## src/rtl/hazard_ctrl_pkg.sv

```systemverilog
// -----------------------------------------------------------------------------
// hazard_ctrl_pkg
//
// Shared types and constants for the pipeline hazard controller.
//
//   reset_t        : per-pipeline-register flush command (continue / reset)
//   hazard_state_t : redirect FSM state (idle / redirect pending on Iwait)
//   REG_ZERO       : architectural zero register; never a real dependency
//   src_matches()  : one source operand depends on a given destination
// -----------------------------------------------------------------------------
package hazard_ctrl_pkg;

    localparam int REG_ADDR_W = 5;

    typedef enum logic {
        RESET_CONTINUE = 1'b0,
        RESET_RESET    = 1'b1
    } reset_t;

    typedef enum logic {
        HZ_IDLE = 1'b0,
        HZ_PEND = 1'b1
    } hazard_state_t;

    localparam logic [REG_ADDR_W-1:0] REG_ZERO = 5'd0;

    // True when the decode-stage operand is actually read and names dst.
    function automatic logic src_matches(
        input logic                  use_src,
        input logic [REG_ADDR_W-1:0] src,
        input logic [REG_ADDR_W-1:0] dst
    );
        return use_src && (src == dst);
    endfunction

endpackage

```

## src/rtl/hazard_ctrl_if.sv

```systemverilog
// -----------------------------------------------------------------------------
// hazard_ctrl_if
//
// Bundle between the pipeline datapath and the hazard controller.
//
//   Pipeline -> controller : id_rs1, id_rs2, id_use_rs1, id_use_rs2,
//                            ex_dst, ex_regwrite, ex_is_load, ex_redirect,
//                            ex_target, Iwait, Dwait, exe_is_waiting
//   Controller -> pipeline : reset_IF_ID, reset_ID_EX, stall_pc, stall_IF_ID,
//                            redirect_valid, redirect_pc, flush_count
//
//   master : pipeline side (drives hazard sources, consumes controls)
//   slave  : hazard controller side
// -----------------------------------------------------------------------------
interface hazard_ctrl_if #(
    parameter int XLEN  = 64,
    parameter int CNT_W = 32
) ();
    import hazard_ctrl_pkg::*;

    // Decode stage
    logic [REG_ADDR_W-1:0] id_rs1;
    logic [REG_ADDR_W-1:0] id_rs2;
    logic                  id_use_rs1;
    logic                  id_use_rs2;

    // Execute stage
    logic [REG_ADDR_W-1:0] ex_dst;
    logic                  ex_regwrite;
    logic                  ex_is_load;
    logic                  ex_redirect;
    logic [XLEN-1:0]       ex_target;

    // Memory / multi-cycle status
    logic                  Iwait;
    logic                  Dwait;
    logic                  exe_is_waiting;

    // Controls back to the pipeline
    reset_t                reset_IF_ID;
    reset_t                reset_ID_EX;
    logic                  stall_pc;
    logic                  stall_IF_ID;
    logic                  redirect_valid;
    logic [XLEN-1:0]       redirect_pc;
    logic [CNT_W-1:0]      flush_count;

    modport master (
        output id_rs1, id_rs2, id_use_rs1, id_use_rs2,
        output ex_dst, ex_regwrite, ex_is_load, ex_redirect, ex_target,
        output Iwait, Dwait, exe_is_waiting,
        input  reset_IF_ID, reset_ID_EX, stall_pc, stall_IF_ID,
        input  redirect_valid, redirect_pc, flush_count
    );

    modport slave (
        input  id_rs1, id_rs2, id_use_rs1, id_use_rs2,
        input  ex_dst, ex_regwrite, ex_is_load, ex_redirect, ex_target,
        input  Iwait, Dwait, exe_is_waiting,
        output reset_IF_ID, reset_ID_EX, stall_pc, stall_IF_ID,
        output redirect_valid, redirect_pc, flush_count
    );

endinterface

```

## src/rtl/hazard_loaduse_detect.sv

```systemverilog
// -----------------------------------------------------------------------------
// hazard_loaduse_detect
//
// Purely combinational load-use dependency check: flags when the instruction
// in decode reads a register that the load currently in EX will write. The
// loaded value is only available after MEM, so decode must wait one cycle.
//
//   id_rs1_i, id_rs2_i         : decode-stage source registers
//   id_use_rs1_i, id_use_rs2_i : the corresponding source is actually read
//   ex_dst_i                   : EX-stage destination register
//   ex_regwrite_i              : EX instruction writes a register
//   ex_is_load_i               : EX instruction is a load
//   hazard_o                   : one-bubble load-use stall required
// -----------------------------------------------------------------------------
module hazard_loaduse_detect
    import hazard_ctrl_pkg::*;
(
    input  logic [REG_ADDR_W-1:0] id_rs1_i,
    input  logic [REG_ADDR_W-1:0] id_rs2_i,
    input  logic                  id_use_rs1_i,
    input  logic                  id_use_rs2_i,
    input  logic [REG_ADDR_W-1:0] ex_dst_i,
    input  logic                  ex_regwrite_i,
    input  logic                  ex_is_load_i,
    output logic                  hazard_o
);

    logic load_writes_reg;
    logic rs1_dep;
    logic rs2_dep;

    // Writes to x0 are discarded, so a load targeting x0 never creates a
    // dependency even if decode names x0 as a source.
    assign load_writes_reg = ex_is_load_i && ex_regwrite_i && (ex_dst_i != REG_ZERO);

    assign rs1_dep = src_matches(id_use_rs1_i, id_rs1_i, ex_dst_i);
    assign rs2_dep = src_matches(id_use_rs2_i, id_rs2_i, ex_dst_i);

    assign hazard_o = load_writes_reg && (rs1_dep || rs2_dep);

endmodule

```

## src/rtl/hazard_ctrl.sv

```systemverilog
// -----------------------------------------------------------------------------
// hazard_ctrl
//
// Pipeline hazard controller. Produces the flush (reset_IF_ID / reset_ID_EX)
// and hold (stall_pc / stall_IF_ID) controls for the front of the pipeline
// and the PC redirect request.
//
//   clk   : clock
//   reset : asynchronous active-high reset
//   bus   : hazard_ctrl_if.slave
//             in : decode sources, EX destination/load/redirect info,
//                  Iwait, Dwait, exe_is_waiting
//             out: reset_IF_ID, reset_ID_EX, stall_pc, stall_IF_ID,
//                  redirect_valid, redirect_pc, flush_count
//
// Priority, highest first:
//   1. global stall (Dwait | exe_is_waiting): freeze everything
//   2. redirect, either fresh from EX or pending behind an outstanding fetch
//   3. load-use: hold IF/PC one cycle and inject one bubble into ID/EX
//
// A redirect that resolves while an instruction fetch is in flight cannot be
// applied yet (the returning fetch would overwrite it), so its target is
// parked in pend_pc_q and the FSM waits in HZ_PEND, bubbling ID/EX, until
// Iwait drops.
// -----------------------------------------------------------------------------
module hazard_ctrl
    import hazard_ctrl_pkg::*;
#(
    parameter int XLEN  = 64,
    parameter int CNT_W = 32
) (
    input  logic          clk,
    input  logic          reset,
    hazard_ctrl_if.slave  bus
);

    // -------------------------------------------------------------------------
    // State
    // -------------------------------------------------------------------------
    hazard_state_t    state_q,       state_d;
    logic [XLEN-1:0]  pend_pc_q,     pend_pc_d;
    logic [CNT_W-1:0] flush_count_q, flush_count_d;

    // -------------------------------------------------------------------------
    // Combinational outputs
    // -------------------------------------------------------------------------
    reset_t           reset_if_id;
    reset_t           reset_id_ex;
    logic             stall_pc;
    logic             stall_if_id;
    logic             redirect_valid;
    logic [XLEN-1:0]  redirect_pc;

    logic             gstall;
    logic             load_use;

    assign gstall = bus.Dwait || bus.exe_is_waiting;

    hazard_loaduse_detect u_loaduse (
        .id_rs1_i      (bus.id_rs1),
        .id_rs2_i      (bus.id_rs2),
        .id_use_rs1_i  (bus.id_use_rs1),
        .id_use_rs2_i  (bus.id_use_rs2),
        .ex_dst_i      (bus.ex_dst),
        .ex_regwrite_i (bus.ex_regwrite),
        .ex_is_load_i  (bus.ex_is_load),
        .hazard_o      (load_use)
    );

    // -------------------------------------------------------------------------
    // State register
    // -------------------------------------------------------------------------
    // NOTE: state registers use non-blocking assignments so every flop samples
    // the pre-edge values of the others, independent of process order.
    always_ff @(posedge clk or posedge reset) begin
        if (reset) begin
            state_q       <= HZ_IDLE;
            pend_pc_q     <= '0;
            flush_count_q <= '0;
        end else begin
            state_q       <= state_d;
            pend_pc_q     <= pend_pc_d;
            flush_count_q <= flush_count_d;
        end
    end

    // -------------------------------------------------------------------------
    // Next state and outputs
    // -------------------------------------------------------------------------
    // NOTE: every variable driven here gets a default first; any path that
    // left one unassigned would infer a latch.
    always_comb begin
        state_d        = state_q;
        pend_pc_d      = pend_pc_q;
        flush_count_d  = flush_count_q;

        reset_if_id    = RESET_CONTINUE;
        reset_id_ex    = RESET_CONTINUE;
        stall_pc       = 1'b0;
        stall_if_id    = 1'b0;
        redirect_valid = 1'b0;
        redirect_pc    = '0;

        if (reset) begin
            // Registers are being cleared; hold both pipeline registers in
            // reset so nothing stale escapes while the core comes up.
            reset_if_id = RESET_RESET;
            reset_id_ex = RESET_RESET;
        end else if (gstall) begin
            // The whole pipe is frozen. A redirect from EX is ignored here
            // because EX is held too and will present it again.
            stall_pc    = 1'b1;
            stall_if_id = 1'b1;
        end else begin
            unique case (state_q)
                HZ_IDLE: begin
                    if (bus.ex_redirect) begin
                        if (!bus.Iwait) begin
                            redirect_valid = 1'b1;
                            redirect_pc    = bus.ex_target;
                            reset_if_id    = RESET_RESET;
                            reset_id_ex    = RESET_RESET;
                            flush_count_d  = flush_count_q + CNT_W'(1);
                        end else begin
                            // Fetch in flight: park the target, kill the
                            // wrong-path decode instruction, hold the front.
                            pend_pc_d   = bus.ex_target;
                            state_d     = HZ_PEND;
                            reset_id_ex = RESET_RESET;
                            stall_pc    = 1'b1;
                            stall_if_id = 1'b1;
                        end
                    end else if (load_use) begin
                        // One bubble: next cycle the load is in MEM and the
                        // forwarding path covers the dependency.
                        stall_pc    = 1'b1;
                        stall_if_id = 1'b1;
                        reset_id_ex = RESET_RESET;
                    end
                end

                HZ_PEND: begin
                    // EX only sees bubbles here, so ex_redirect is not acted on.
                    if (bus.Iwait) begin
                        reset_id_ex = RESET_RESET;
                        stall_pc    = 1'b1;
                        stall_if_id = 1'b1;
                    end else begin
                        // The returning fetch is wrong-path: discard it and
                        // steer the PC to the parked target.
                        redirect_valid = 1'b1;
                        redirect_pc    = pend_pc_q;
                        reset_if_id    = RESET_RESET;
                        reset_id_ex    = RESET_RESET;
                        flush_count_d  = flush_count_q + CNT_W'(1);
                        state_d        = HZ_IDLE;
                    end
                end

                default: begin
                    state_d = HZ_IDLE;
                end
            endcase
        end
    end

    // -------------------------------------------------------------------------
    // Drive the interface
    // -------------------------------------------------------------------------
    assign bus.reset_IF_ID    = reset_if_id;
    assign bus.reset_ID_EX    = reset_id_ex;
    assign bus.stall_pc       = stall_pc;
    assign bus.stall_IF_ID    = stall_if_id;
    assign bus.redirect_valid = redirect_valid;
    assign bus.redirect_pc    = redirect_pc;
    assign bus.flush_count    = flush_count_q;

endmodule

```

## src/flat_wrapper.sv

```systemverilog
// flat-port wrapper written by rule: the top's interface ports become plain ports
module hazard_ctrl_flat import hazard_ctrl_pkg::*;
#(
    parameter int XLEN  = 64,
    parameter int CNT_W = 32
)
  (clk, reset, bus_id_rs1, bus_id_rs2, bus_id_use_rs1, bus_id_use_rs2, bus_ex_dst, bus_ex_regwrite, bus_ex_is_load, bus_ex_redirect, bus_ex_target, bus_Iwait, bus_Dwait, bus_exe_is_waiting, bus_reset_IF_ID, bus_reset_ID_EX, bus_stall_pc, bus_stall_IF_ID, bus_redirect_valid, bus_redirect_pc, bus_flush_count);
  hazard_ctrl_if #(.XLEN(XLEN), .CNT_W(CNT_W)) bus_i ();
  input  logic clk;
  input  logic reset;
  input wire logic [$bits(bus_i.id_rs1)-1:0] bus_id_rs1;
  input wire logic [$bits(bus_i.id_rs2)-1:0] bus_id_rs2;
  input wire logic [$bits(bus_i.id_use_rs1)-1:0] bus_id_use_rs1;
  input wire logic [$bits(bus_i.id_use_rs2)-1:0] bus_id_use_rs2;
  input wire logic [$bits(bus_i.ex_dst)-1:0] bus_ex_dst;
  input wire logic [$bits(bus_i.ex_regwrite)-1:0] bus_ex_regwrite;
  input wire logic [$bits(bus_i.ex_is_load)-1:0] bus_ex_is_load;
  input wire logic [$bits(bus_i.ex_redirect)-1:0] bus_ex_redirect;
  input wire logic [$bits(bus_i.ex_target)-1:0] bus_ex_target;
  input wire logic [$bits(bus_i.Iwait)-1:0] bus_Iwait;
  input wire logic [$bits(bus_i.Dwait)-1:0] bus_Dwait;
  input wire logic [$bits(bus_i.exe_is_waiting)-1:0] bus_exe_is_waiting;
  output wire logic [$bits(bus_i.reset_IF_ID)-1:0] bus_reset_IF_ID;
  output wire logic [$bits(bus_i.reset_ID_EX)-1:0] bus_reset_ID_EX;
  output wire logic [$bits(bus_i.stall_pc)-1:0] bus_stall_pc;
  output wire logic [$bits(bus_i.stall_IF_ID)-1:0] bus_stall_IF_ID;
  output wire logic [$bits(bus_i.redirect_valid)-1:0] bus_redirect_valid;
  output wire logic [$bits(bus_i.redirect_pc)-1:0] bus_redirect_pc;
  output wire logic [$bits(bus_i.flush_count)-1:0] bus_flush_count;
  assign bus_i.id_rs1 = bus_id_rs1;
  assign bus_i.id_rs2 = bus_id_rs2;
  assign bus_i.id_use_rs1 = bus_id_use_rs1;
  assign bus_i.id_use_rs2 = bus_id_use_rs2;
  assign bus_i.ex_dst = bus_ex_dst;
  assign bus_i.ex_regwrite = bus_ex_regwrite;
  assign bus_i.ex_is_load = bus_ex_is_load;
  assign bus_i.ex_redirect = bus_ex_redirect;
  assign bus_i.ex_target = bus_ex_target;
  assign bus_i.Iwait = bus_Iwait;
  assign bus_i.Dwait = bus_Dwait;
  assign bus_i.exe_is_waiting = bus_exe_is_waiting;
  assign bus_reset_IF_ID = bus_i.reset_IF_ID;
  assign bus_reset_ID_EX = bus_i.reset_ID_EX;
  assign bus_stall_pc = bus_i.stall_pc;
  assign bus_stall_IF_ID = bus_i.stall_IF_ID;
  assign bus_redirect_valid = bus_i.redirect_valid;
  assign bus_redirect_pc = bus_i.redirect_pc;
  assign bus_flush_count = bus_i.flush_count;
  hazard_ctrl #(.XLEN(XLEN), .CNT_W(CNT_W)) u_core (.clk(clk), .reset(reset), .bus(bus_i));
endmodule
```

## config.mk

```make
export PLATFORM = ihp-sg13g2
export DESIGN_NAME = hazard_ctrl_flat
export DESIGN_NICKNAME = d
export VERILOG_FILES = /design/src/rtl/hazard_ctrl_pkg.sv /design/src/rtl/hazard_ctrl_if.sv /design/src/rtl/hazard_loaduse_detect.sv /design/src/rtl/hazard_ctrl.sv /design/src/flat_wrapper.sv
export SDC_FILE = /design/constraint.sdc
export NUM_CORES = 1
export LEC_CHECK = 0
export ABC_AREA = 0
export ABC_CLOCK_PERIOD_IN_PS = 2390
export BUFFER_PORTS_ARGS = -buffer_cell sg13g2_buf_4
export CAP_MARGIN = 20
export CORE_MARGIN = 20
export CORE_UTILIZATION = 51
export CTS_CLUSTER_SIZE = 6
export DETAILED_ROUTE_END_ITERATION = 8
export PLACE_DENSITY = 0.79
export SYNTH_ARGS = -nofsm -noshare
export SYNTH_HDL_FRONTEND = slang
export SYNTH_HIERARCHICAL = 1
export SYNTH_SLANG_ARGS = --single-unit
```

## constraint.sdc

```tcl
create_clock -name clk -period 2.39 [get_ports clk]
set_input_delay 0.239 -clock clk [delete_from_list [all_inputs] [get_ports clk]]
set_output_delay 0.239 -clock clk [all_outputs]
set_load 0.1 [all_outputs]
```

Word-level counts from Yosys, hierarchy flattened

Cells that the tools add are included.
W data, S select, Z words.

Add/subtract/negate cells: 1
Eq/ne operators: 3
Multiplexer cells: 27
Bitwise logic cells: 3
Reductions and logical operators: 11

Operators by type and width:

| cell                    | count |
|---|---|
| $mux W64                | 5 |
| $pmux W64 S2            | 1 |
| $mux W32                | 2 |
| $pmux W32 S2            | 1 |
| $add A32 B1 Y32 const B | 1 |
| $mux W1                 | 14 |
| $eq A5 B5 Y1            | 2 |
| $pmux W1 S2             | 4 |
| $logic_and A1 B1 Y1     | 5 |
| $reduce_and A5 Y1       | 1 |
| $reduce_bool A5 Y1      | 1 |
| $not A1 Y1              | 3 |
| $reduce_and A3 Y1       | 1 |
| $logic_or A1 B1 Y1      | 2 |
| $ne A2 B2 Y1 const B    | 1 |
| $reduce_and A2 Y1       | 1 |

Flip-flop bits (word level): 97
Input port bits: 89
Logic and storage cells: 48

Logic depth before layout (Yosys ltp)

Gate-level depths: netlist of the first run.

Word-level depth: 9
Depth in mapped cells: 7
Depth with buffers taken out: 7

By module

Netlist of the first run, hierarchy kept.

Modules (own cells, without submodules):

| module                | times used | cells each | area each (um^2) |
|---|---|---|---|
| hazard_ctrl           | 1          | 432        | 8472.6 |
| hazard_loaduse_detect | 1          | 18         | 244.9 |

Least setup slack after synthesis of the first run

No wires, ideal clock.

Path type: input port to output port
Start: input port reset
End: output port bus_reset_ID_EX
Arrival: 2.811 ns
Required time: 2.151 ns
Setup slack: -0.660 ns
Stages on the path: 2
Cell sequence: inv_1 nand2_1

Word-level cells in the longest chain between the ends: 1

Ends and longest elaborated chain:

| element            | RTL line           | text |
|---|---|---|
| start: declaration | flat_wrapper.sv:10 | `input logic reset;` |
| $mux W1            | hazard_ctrl.sv:104 | `if (reset) begin` |
| end: declaration   | flat_wrapper.sv:24 | `output wire logic [$bits(bus_i.reset_ID_EX)-1:0] bus_reset_ID_EX;` |

No other way between the ends.

Final worst setup path of the first run

Start: register u_core.state_q
End: output port bus_redirect_pc[45]

Word-level cells in the longest chain between the ends: 4

Ends and longest elaborated chain:

| element                  | RTL line           | text |
|---|---|---|
| start: declaration       | hazard_ctrl.sv:40  | `hazard_state_t state_q, state_d;` |
| start signal: assignment | hazard_ctrl.sv:81  | `state_q <= state_d;` |
| $not A1 Y1               | hazard_ctrl.sv:115 | `unique case (state_q)` |
| $pmux W64 S2 (*)         | hazard_ctrl.sv:115 |  |
| $mux W64 (*)             | hazard_ctrl.sv:109 | `end else if (gstall) begin` |
| $mux W64 (*)             | hazard_ctrl.sv:104 |  |
| end: declaration         | flat_wrapper.sv:28 | `output wire logic [$bits(bus_i.redirect_pc)-1:0] bus_redirect_pc;` |

Mark *: on every way between the ends. The rest lies on a longest branch, timed or not.

==> results.sh, run 1 <==
export IMPL_synth_cell_type_count=25
export IMPL_timing_max_slew_rel_slack_pct=82.1
export IMPL_detail_route_iter0_violations=182
export IMPL_min_path_type="input pin to flop"
export IMPL_cts_sink_count=97
export IMPL_antenna_violations_before_repair=0
export IMPL_cts_path_max_buffers=2
export IMPL_groute_usage_overall_pct=9.59
export IMPL_final_setup_tns_ps=0
export IMPL_path_clk_slew_ps=40
export IMPL_post_route_cells_drive_above_1_share_pct=31.0
export IMPL_worstPathMaxFanout=8
export IMPL_postCtsSetupRepairBufs=0
export IMPL_floorplan_io_pins=190
export IMPL_vdd_ir_drop_worst_uv=6140
export IMPL_failed_checks="max-fanout violations"
export IMPL_yosys_register_bits=97
export IMPL_post_synth_top_area_fraction_pct=54.5
export IMPL_post_synth_inst_count=450
export IMPL_cap_viol_max_count=0
export IMPL_cts_hold_fix_buffers=0
export IMPL_report_final_setup_viol=0
export IMPL_finalWorstPathRequiredPeriod_ps=1990
export IMPL_timing_worst_slew_pin_value_ps=448
export IMPL_ant_nets=0
export IMPL_num_tap_cells=0
export IMPL_netlist_area_um2=8720
export IMPL_synth_seq_area_share_pct=54.5
export IMPL_critPathCaptureType="primary output"
export IMPL_routedLengthmetal2_um=10700
export IMPL_cts_made_buffers=17
export IMPL_chipHeight_um=171
export IMPL_ys_flop_type="dfrbpq_1"
export IMPL_final_hold_viol_count=0
export IMPL_final_max_slew_viol_count=0
export IMPL_synth_area_leader_cell="dfrbpq_1"
export IMPL_run_status="complete, but fails checks"
export IMPL_cts_root_buf="buf_4"
export IMPL_fanout_violations=1
export IMPL_cp_start_kind="flop"
export IMPL_cts_htree_levels=4
export IMPL_place_congestion=0.600
export IMPL_worst_endpoint_required_ps=2150
export IMPL_most_used_cells_in_the_layout_excluding_fill_and_tap_cells="buf_4 (191), dfrbpq_1 (97), nor2_1 (72)"
export IMPL_syn_avg_cell_area_um2=19.4
export IMPL_dp_worst_setup_slack_ps=598
export IMPL_cts_tree="done"
export IMPL_dieArea_um2=29200
export IMPL_clkLatencyLatePin_ps=330
export IMPL_clock_fmax_ghz=0.503
export IMPL_flow_area_growth_from_synthesis_pct=38.9
export IMPL_route_final_wire_length_um=20700
export IMPL_hpwl_after_detailed_placement_um=17400
export IMPL_vias_per_cell=5.99
export IMPL_synthesis_nets=539
export IMPL_core_area_um2=16300
export IMPL_grt_setup_unrepaired="no"
export IMPL_layout_commonest_cell="buf_4"
export IMPL_synthTopCellsByArea="dfrbpq_1 (55%), mux2_1 (13%), a22oi_1 (8.0%)"
export IMPL_ys_warns=5
export IMPL_cellLeakagePower_nw=370
export IMPL_detail_route_first_pass_iterations=4
export IMPL_globalRouteOverflowTotal=0
export IMPL_grt_pass1_vias=4555
export IMPL_drt_drc_violations_left=0
export IMPL_floorplan_die_width_um=171
export IMPL_cts_resized=0
export IMPL_insertedDiodeCount=0
export IMPL_skew_ps=3.60
export IMPL_routed_via_count=4154
export IMPL_critPathArrivalTime_ps=1750
export IMPL_grt_first_pass_wirelength_um=31600
export IMPL_number_of_buffers_inserted_by_port_buffering=189
export IMPL_pin_count_of_the_biggest_net_entering_global_routing=17
export IMPL_metal4RoutedLength_um=268
export IMPL_floorplan_initialDensity_pct=53.5
export IMPL_number_of_nets_in_the_final_layout=769
export IMPL_cellPowerDensity_nw_per_um2=362
export IMPL_timing_setup_critical_path_class="flop to primary output"
export IMPL_wire_per_inst_um=29.9
export IMPL_wl_metal3_um=9710
export IMPL_num_rows=33
export IMPL_fin_crit_sh_pct=83.2
export IMPL_setup_ws_ps=401
power breakdown:
part / switching, mW / internal (mW)
registers: 0.127 / 2.62
logic: 0.376 / 0.329
clock network: 0.414 / 0.524
total: 0.917 / 3.47
cell type report:
cell class              count  area [µm²]
fillers                   662        4170
multi-input cells         307        3640
clock buffers              17         392
flip-flops and latches     97        4750
repair buffers            248        3200
inverters                   9        50.8
clock inverters            15        81.6
kinds of logic (layout without fill, tap and decap cells):
kind of cell,after synthesis,count (layout),share of synthesized area [%]
mux,64,64,13.3
simple gates,133,133,13.0
buf+inv,46,289,3.81
compound gates,68,68,8.38
flops,97,97,54.5
xor+xnor,42,42,6.99
state kept, by name, summed over array words and instances, names as in the netlist:
register,cells
u_core/state_q,1
u_core/pend_pc_q,64
u_core/bus.flush_count,32
worst paths after layout:
| kind | to | slack [ps] | from | cells past startpoint |
|---|---|---|---|---|
| max | bus_redirect_pc[45] | 400 | u_core/state_q$_DFFE_PP0P_ | 6 |
| min | u_core/pend_pc_q[40]$_DFFE_PP0P_ | 100 | bus_ex_target[40] | 2 |
| max reg2reg | u_core/bus.flush_count[18]$_DFFE_PP0P_ | 880 | u_core/bus.flush_count[0]$_DFFE_PP0P_ | 6 |
| min reg2reg | u_core/bus.flush_count[4]$_DFFE_PP0P_ | 290 | u_core/bus.flush_count[4]$_DFFE_PP0P_ | 1 |
| max in group asynchronous | u_core/pend_pc_q[11]$_DFFE_PP0P_ | 1500 | reset | 5 |
| min in group asynchronous | u_core/bus.flush_count[1]$_DFFE_PP0P_ | 150 | reset | 2 |
synthesized netlist by cell type (3+ instances only):
master / n
nor3_1: 10
buf_1: 32
a21oi_1: 4
nand4_1: 10
buf_2: 4
and2_1: 3
dfrbpq_1: 97
inv_1: 9
nand3_1: 10
xnor2_1: 24
nor4_1: 5
nand2_1: 12
mux2_1: 64
nor2_1: 72
a22oi_1: 64
xor2_1: 18
critical path, stage by stage, from the launching register on:
cell,delay [ps]
dfrbpq_1,230
nor2b_1,410
buf_4,230
buf_1,150
a22oi_1,110
nor2_1,90
buf_4,190
per-stage QoR:
step	std cells	hold WS (ps)	total power [mW]	utilization, %	cell area, µm²
global placement	661	271	3.45	71.5	11600
floorplan	450	300	3.21	-	8720
global route	693	66.3	4.53	74.4	12100
CTS	693	82.2	4.41	74.4	12100
detailed placement	661	282	3.47	71.5	11600
finish	693	95.1	4.39	74.4	12100
metal layers:
metal	part of all wire (%)	track usage [%]
Metal2	52	23.3
Metal3	47	15.9
Metal4	1.3	0
Metal5	0	0
No activity file was read; power rests on OpenSTA's default activity.
==> run 2, diff against run 1 <==
ABC_AREA = 1   (was 0)
ABC_CLOCK_PERIOD_IN_PS = 1800   (was 2390)
CORE_UTILIZATION = 46   (was 51)
PLACE_DENSITY = 0.75   (was 0.79)
clock period = 1.8 ns   (was 2.39 ns; I/O delays follow)
==> run 2 against run 1 <==
Against the previous run: the run still ends with max-fanout violations unresolved; cell area up 2.3%; clock-buffer cell count unchanged; first-iteration DRC count is 7.7% lower; total power is 32% higher; critical path depth is 2 higher; cell count grew 6.2%; synthesized cell count increased by 6.7%; worst setup slack worse by 260 ps; critical path type unchanged.
==> results.sh, run 2 <==
export IMPL_comb_power_share_pct=16.1
export IMPL_most_used_cells_in_the_layout_excluding_fill_and_tap_cells="buf_4 (193), dfrbpq_1 (97), nor2_1 (90)"
export IMPL_cts_path_max_buffers=2
export IMPL_wire_per_inst_um=28.4
export IMPL_num_tap_cells=0
export IMPL_vdd_ir_drop_worst_uv=5440
export IMPL_fanout_violations=1
export IMPL_synth_area_leader_cell="dfrbpq_1"
export IMPL_timing_worst_slew_pin_value_ps=308
export IMPL_critPathArrivalTime_ps=1480
export IMPL_multi_input_comb_area_um2=3720
export IMPL_post_route_cells_drive_above_1_share_pct=34.2
export IMPL_groute_usage_overall_pct=8.81
export IMPL_post_synth_inst_count=480
export IMPL_timing_setup_critical_path_class="flop to primary output"
export IMPL_worst_endpoint_required_ps=1620
export IMPL_yosys_register_bits=97
export IMPL_largest_reg_flops=64
export IMPL_largest_register="u_core/pend_pc_q"
export IMPL_cap_viol_max_count=0
export IMPL_cellLeakagePower_nw=476
export IMPL_cellPowerDensity_nw_per_um2=467
export IMPL_regArea_um2=4750
export IMPL_final_max_slew_viol_count=0
export IMPL_cts_root_buf="buf_4"
export IMPL_ys_warns=5
export IMPL_cts_hold_fix_buffers=0
export IMPL_core_area_um2=18300
export IMPL_timing_max_slew_rel_slack_pct=87.7
export IMPL_synthesis_nets=569
export IMPL_grt_first_pass_wirelength_um=31900
export IMPL_critPathCaptureType="primary output"
export IMPL_cts_sink_count=97
export IMPL_floorplan_initialDensity_pct=48.2
export IMPL_cp_start_kind="flop"
export IMPL_nFillCells=838
export IMPL_drt_drc_violations_left=0
export IMPL_detail_route_iter0_violations=168
export IMPL_finalWorstPathRequiredPeriod_ps=1660
export IMPL_synth_seq_area_share_pct=53.9
export IMPL_flow_area_growth_from_synthesis_pct=40.6
export IMPL_antenna_violations_before_repair=0
export IMPL_layout_commonest_cell="buf_4"
export IMPL_chipHeight_um=178
export IMPL_skew_ps=4.10
export IMPL_grt_setup_unrepaired="no"
export IMPL_worstPathMaxFanout=8
export IMPL_hpwl_after_detailed_placement_um=17400
export IMPL_report_final_setup_viol=0
export IMPL_place_congestion=0.571
export IMPL_number_of_buffers_inserted_by_port_buffering=189
export IMPL_ant_nets=0
export IMPL_final_hold_viol_count=0
export IMPL_cts_htree_levels=4
export IMPL_clock_fmax_ghz=0.601
export IMPL_syn_avg_cell_area_um2=18.4
export IMPL_finalHoldWorstSlack_ps=39.5
export IMPL_power_sequential_fraction_pct=62.3
export IMPL_floorplan_die_width_um=178
export IMPL_pin_count_of_the_biggest_net_entering_global_routing=17
export IMPL_p_sw_share_pct=21.0
export IMPL_run_status="complete, but fails checks"
export IMPL_num_rows=35
export IMPL_grt_pass1_vias=4566
export IMPL_net_switching_power_of_the_design_mw=1.21
export IMPL_post_synth_top_area_fraction_pct=53.9
export IMPL_failed_checks="max-fanout violations"
export IMPL_globalRouteOverflowTotal=0
export IMPL_min_path_cells=2
export IMPL_r2r_worst_path_cells=10
export IMPL_power_report_internal_total_mw=4.57
export IMPL_min_path_type="input pin to flop"
export IMPL_synth_top_cells_by_count="dfrbpq_1 (97), nor2_1 (91), a22oi_1 (64), mux2_1 (64), nand2_1 (23)"
export IMPL_clkLatencyLatePin_ps=330
export IMPL_insertedDiodeCount=0
export IMPL_synthTopCellsByArea="dfrbpq_1 (54%), mux2_1 (13%), a22oi_1 (7.9%)"
export IMPL_dieArea_um2=31800
export IMPL_final_setup_tns_ps=0
export IMPL_yosysMostFrequentCell="dfrbpq_1"
export IMPL_clock_power_share_pct=21.6
export IMPL_netlist_area_um2=8810
export IMPL_number_of_nets_in_the_final_layout=812
export IMPL_fin_crit_sh_pct=92.4
export IMPL_ys_flop_type="dfrbpq_1"
export IMPL_detail_route_first_pass_iterations=4
export IMPL_cts_tree="done"
export IMPL_floorplan_io_pins=190
export IMPL_cts_made_buffers=17
export IMPL_route_final_wire_length_um=20900
export IMPL_finalPower_mw=5.78
export IMPL_vias_per_cell=5.80
export IMPL_synth_cell_type_count=22
export IMPL_routed_via_count=4272
export IMPL_path_clk_slew_ps=40
run 2: layout make-up:
type	instances	area share [%]
Sequential cell	97	38.3
Clock inverter	15	0.659
Timing Repair Buffer	253	26.6
Clock buffer	17	3.16
Multi-Input combinational cell	329	30.0
Inverter	25	1.26
run 2: stage by stage:
stage               worst slack (ps)  cell area, µm²  cells  util [%]
floorplan                       64.2            8840    480         -
global placement                 206           11900    702      64.9
detailed placement               187           11900    703      65.0
global route                    16.9           12400    736      67.8
finish                           137           12400    736      67.8
CTS                             45.0           12400    735      67.6
run 2: power by group through the flow:
stage,logic (mW),clock network (mW),registers [mW]
2_1_floorplan,0.485,0,3.70
3_3_place_gp,0.898,0,3.62
3_5_place_dp,0.918,0,3.63
4_1_cts,0.929,1.27,3.60
5_1_grt,0.992,1.35,3.63
6_report,0.930,1.25,3.60
run 2: kinds of logic (layout without fill, tap and decap cells):
logic type	after synthesis	count (layout)	synth area share, %
AO/OA/AOI/OAI	75	75	9.07
XOR/XNOR	27	27	4.45
buffers and inverters	54	310	4.16
flip-flops	97	97	53.9
multiplexers	64	64	13.2
AND/OR/NAND/NOR	163	163	15.2
run 2: timing repair:
item | in CTS | in global routing
pin swaps | 0 | 1
endpoints found under the setup margin | 42 | 18
gates resized for setup | 2 | 2
setup buffers | 0 | 1
run 2: worst max-delay path: stages, from the launching register on:
cell,delay [ps]
dfrbpq_1,220
inv_1,80
nor2_2,110
buf_8,100
buf_2,120
buf_2,140
a22oi_1,90
nor2_1,100
buf_4,190
run 2: worst paths after layout:
path	from	end	slack, ps
max	u_core/state_q$_DFFE_PP0P_	bus_redirect_pc[15]	140
min	bus_ex_target[5]	u_core/pend_pc_q[5]$_DFFE_PP0P_	40
max reg2reg	u_core/bus.flush_count[9]$_DFFE_PP0P_	u_core/bus.flush_count[31]$_DFFE_PP0P_	330
min reg2reg	u_core/bus.flush_count[19]$_DFFE_PP0P_	u_core/bus.flush_count[19]$_DFFE_PP0P_	300
max in group asynchronous	reset	u_core/pend_pc_q[25]$_DFFE_PP0P_	1020
min in group asynchronous	reset	u_core/bus.flush_count[20]$_DFFE_PP0P_	60
run 2: layer usage:
layer | part of all wire (%) | routed length (µm) | vias to the layer above | GRT usage, %
Metal2 | 51 | 10700 | 2000 | 21.3
Metal1 | - | - | 2229 | -
Metal3 | 47 | 9910 | 43 | 14.6
Metal4 | 1.3 | 268 | 0 | 0
Metal5 | 0 | 0 | - | 0
==> run 3, diff against run 2 <==
SYNTH_HIERARCHICAL = not set   (was 1)
==> run 3 against run 2 <==
Against the previous run: the flow still finishes with violations (max-fanout violations); worst hold slack improved by 0.58 ps; sequential share of layout area increased by 0.30 points; clock-buffer cell count unchanged; total power is 0.33% lower; non-clock buffer count did not move; clock power about the same; register-to-register slack worse by 60 ps; worst setup slack better by 6.9 ps.
==> results.sh, run 3 <==
export IMPL_ys_flop_type="dfrbpq_1"
export IMPL_cts_made_buffers=17
export IMPL_cp_start_kind="flop"
export IMPL_largest_register="u_core.pend_pc_q"
export IMPL_grt_metal4_usage_pct=0
export IMPL_r2r_worst_path_cells=9
export IMPL_largest_reg_flops=64
export IMPL_worst_endpoint_required_ps=1620
export IMPL_antenna_violations_before_repair=0
export IMPL_postCtsSetupRepairBufs=0
export IMPL_nFillCells=865
export IMPL_min_path_cells=2
export IMPL_groute_usage_overall_pct=8.88
export IMPL_worstHoldStart="bus_ex_target[27]"
export IMPL_floorplan_initialDensity_pct=48.3
export IMPL_postLayoutCoreUtil_pct=67.2
export IMPL_synthesis_nets=570
export IMPL_cts_path_max_buffers=2
export IMPL_finalWorstPathRequiredPeriod_ps=1660
export IMPL_cap_viol_max_count=0
export IMPL_layout_commonest_cell="buf_4"
export IMPL_cellPowerDensity_nw_per_um2=469
export IMPL_netlist_area_um2=8830
export IMPL_core_area_um2=18300
export IMPL_fanout_violations=1
export IMPL_timing_worst_slew_pin_value_ps=271
export IMPL_ant_nets=0
export IMPL_chipHeight_um=179
export IMPL_vias_per_cell=5.69
export IMPL_cpLargestDelayFamily="buffers and inverters"
export IMPL_num_tap_cells=0
export IMPL_number_of_nets_in_the_final_layout=811
export IMPL_post_synth_top_area_fraction_pct=53.8
export IMPL_timing_setup_critical_path_class="flop to primary output"
export IMPL_insertedDiodeCount=0
export IMPL_routed_via_count=4180
export IMPL_timing_max_slew_rel_slack_pct=89.2
export IMPL_floorplan_die_width_um=179
export IMPL_route_final_wire_length_um=20900
export IMPL_synth_cell_type_count=29
export IMPL_critPathArrivalTime_ps=1480
export IMPL_report_final_setup_viol=0
export IMPL_syn_avg_cell_area_um2=18.4
export IMPL_failed_checks="max-fanout violations"
export IMPL_drt_drc_violations_left=0
export IMPL_post_route_cells_drive_above_1_share_pct=31.2
export IMPL_cellLeakagePower_nw=476
export IMPL_clkLatencyLatePin_ps=330
export IMPL_post_synth_inst_count=481
export IMPL_critPathCaptureType="primary output"
export IMPL_final_setup_tns_ps=0
export IMPL_synth_seq_area_share_pct=53.8
export IMPL_grt_setup_unrepaired="no"
export IMPL_run_status="complete, but fails checks"
export IMPL_critical_path_cell_list="inv_1 -> nor2_2 -> buf_2 -> buf_1 -> a22oi_1 -> nor2_1 -> buf_4"
export IMPL_r2r_start="u_core.bus.flush_count[0]$_DFFE_PP0P_"
export IMPL_finalHoldWorstSlack_ps=40.1
export IMPL_yosys_register_bits=97
export IMPL_cts_root_buf="buf_4"
export IMPL_worstPathMaxFanout=8
export IMPL_grt_pass1_vias=4595
export IMPL_synth_top_cells_by_count="dfrbpq_1 (97), nor2_1 (83), a22oi_1 (65)"
export IMPL_wire_per_inst_um=28.5
export IMPL_grt_first_pass_wirelength_um=31900
export IMPL_detail_route_iter0_violations=199
export IMPL_cts_hold_fix_buffers=0
export IMPL_yosysMostFrequentCell="dfrbpq_1"
export IMPL_flow_area_growth_from_synthesis_pct=39.2
export IMPL_hpwl_after_detailed_placement_um=17600
export IMPL_slowest_library_cell_on_the_worst_path="dfrbpq_1"
export IMPL_cts_sink_count=97
export IMPL_place_congestion=0.566
export IMPL_num_rows=35
export IMPL_ys_warns=1
export IMPL_grt_use_metal2_pct=23.0
export IMPL_vdd_ir_drop_worst_uv=5090
export IMPL_final_hold_viol_count=0
export IMPL_worstPathBufferInverterCount=4
export IMPL_skew_ps=5.08
export IMPL_globalRouteOverflowTotal=0
export IMPL_dieArea_um2=31900
export IMPL_min_path_type="input pin to flop"
export IMPL_final_max_slew_viol_count=0
export IMPL_floorplan_io_pins=190
export IMPL_pin_count_of_the_biggest_net_entering_global_routing=17
export IMPL_rrSetupSlack_ps=270
export IMPL_synthTopCellsByArea="dfrbpq_1 (54%), mux2_1 (13%), a22oi_1 (8.0%)"
export IMPL_groute_layer_metal3_usage_pct=13.6
export IMPL_path_clk_slew_ps=40
export IMPL_cts_htree_levels=4
export IMPL_fin_crit_sh_pct=92.0
export IMPL_clock_fmax_ghz=0.604
export IMPL_cts_tree="done"
export IMPL_most_used_cells_in_the_layout_excluding_fill_and_tap_cells="buf_4 (190), dfrbpq_1 (97), nor2_1 (81)"
export IMPL_gr_max_usage_layer="Metal2"
export IMPL_number_of_buffers_inserted_by_port_buffering=189
export IMPL_detail_route_first_pass_iterations=4
export IMPL_crit_reg2reg_capture="u_core.bus.flush_count[25]$_DFFE_PP0P_"
export IMPL_synth_area_leader_cell="dfrbpq_1"
export IMPL_worst_path_largest_cell_delay_ps=200
export IMPL_hold_path_end="u_core.pend_pc_q[27]$_DFFE_PP0P_"
==> run 3: repair_timing <==
| item | 4_1_cts | 5_1_grt |
|---|---|---|
| gates resized for setup | 2 | 4 |
| hold endpoints to repair | 0 | 0 |
| setup endpoints to repair | 10 | 38 |
==> run 3: layout make-up <==
type	count	area [µm²]	share of cell area (%)
Sequential cell	97	4750	38.6
Multi-Input combinational cell	324	3680	29.9
Timing Repair Buffer	253	3220	26.2
Clock buffer	17	392	3.19
Inverter	29	165	1.34
Clock inverter	15	81.6	0.664
==> run 3: worst register-to-register path, delay by kind of cell, from the launching register on <==
family,cells,stage delay [ps]
DFF,1,240
buffers and inverters,1,170
and+or+nand+nor,8,1000
==> run 3: metrics by stage <==
step                      cells  total power [mW]  worst slack, ps  instance area (µm²)
after floorplan             481              4.19             68.4                 8840
after global placement      703              4.51              237                11800
after detailed placement    703              4.54              209                11800
after CTS                   735              5.79             47.9                12300
after global routing        735              5.95             2.00                12300
final                       735              5.76              144                12300
==> run 3: cell families after synthesis <==
family | share of synthesized area [%]
compound gates | 9.01
buf+inv | 4.62
mux | 13.1
flops | 53.8
simple gates | 14.8
xor+xnor | 4.60
==> run 3: power breakdown <==
group          switching (mW)  internal [mW]  total, mW
clock network           0.548          0.695       1.24
logic                   0.500          0.421      0.921
registers               0.157           3.44       3.60
==> run 3: how the worst max path moves through the flow <==
stage | cells past startpoint | from | end | slack, ps
finish | 7 | u_core.state_q$_DFFE_PP0P_ | bus_redirect_pc[12] | 140
global route | 7 | u_core.state_q$_DFFE_PP0P_ | bus_redirect_pc[4] | 2
CTS | 7 | u_core.state_q$_DFFE_PP0P_ | bus_redirect_pc[4] | 50
detailed placement | 9 | bus_Dwait | bus_redirect_pc[13] | 210
global placement | 9 | bus_Dwait | u_core.bus.flush_count[25]$_DFFE_PP0P_ | 240
floorplan | 11 | reset | u_core.bus.flush_count[31]$_DFFE_PP0P_ | 70
==> run 3: layer usage <==
layer	vias up	wire, µm
Metal1	2238	-
Metal5	-	0
Metal4	0	285
Metal2	1908	11600
Metal3	34	9090
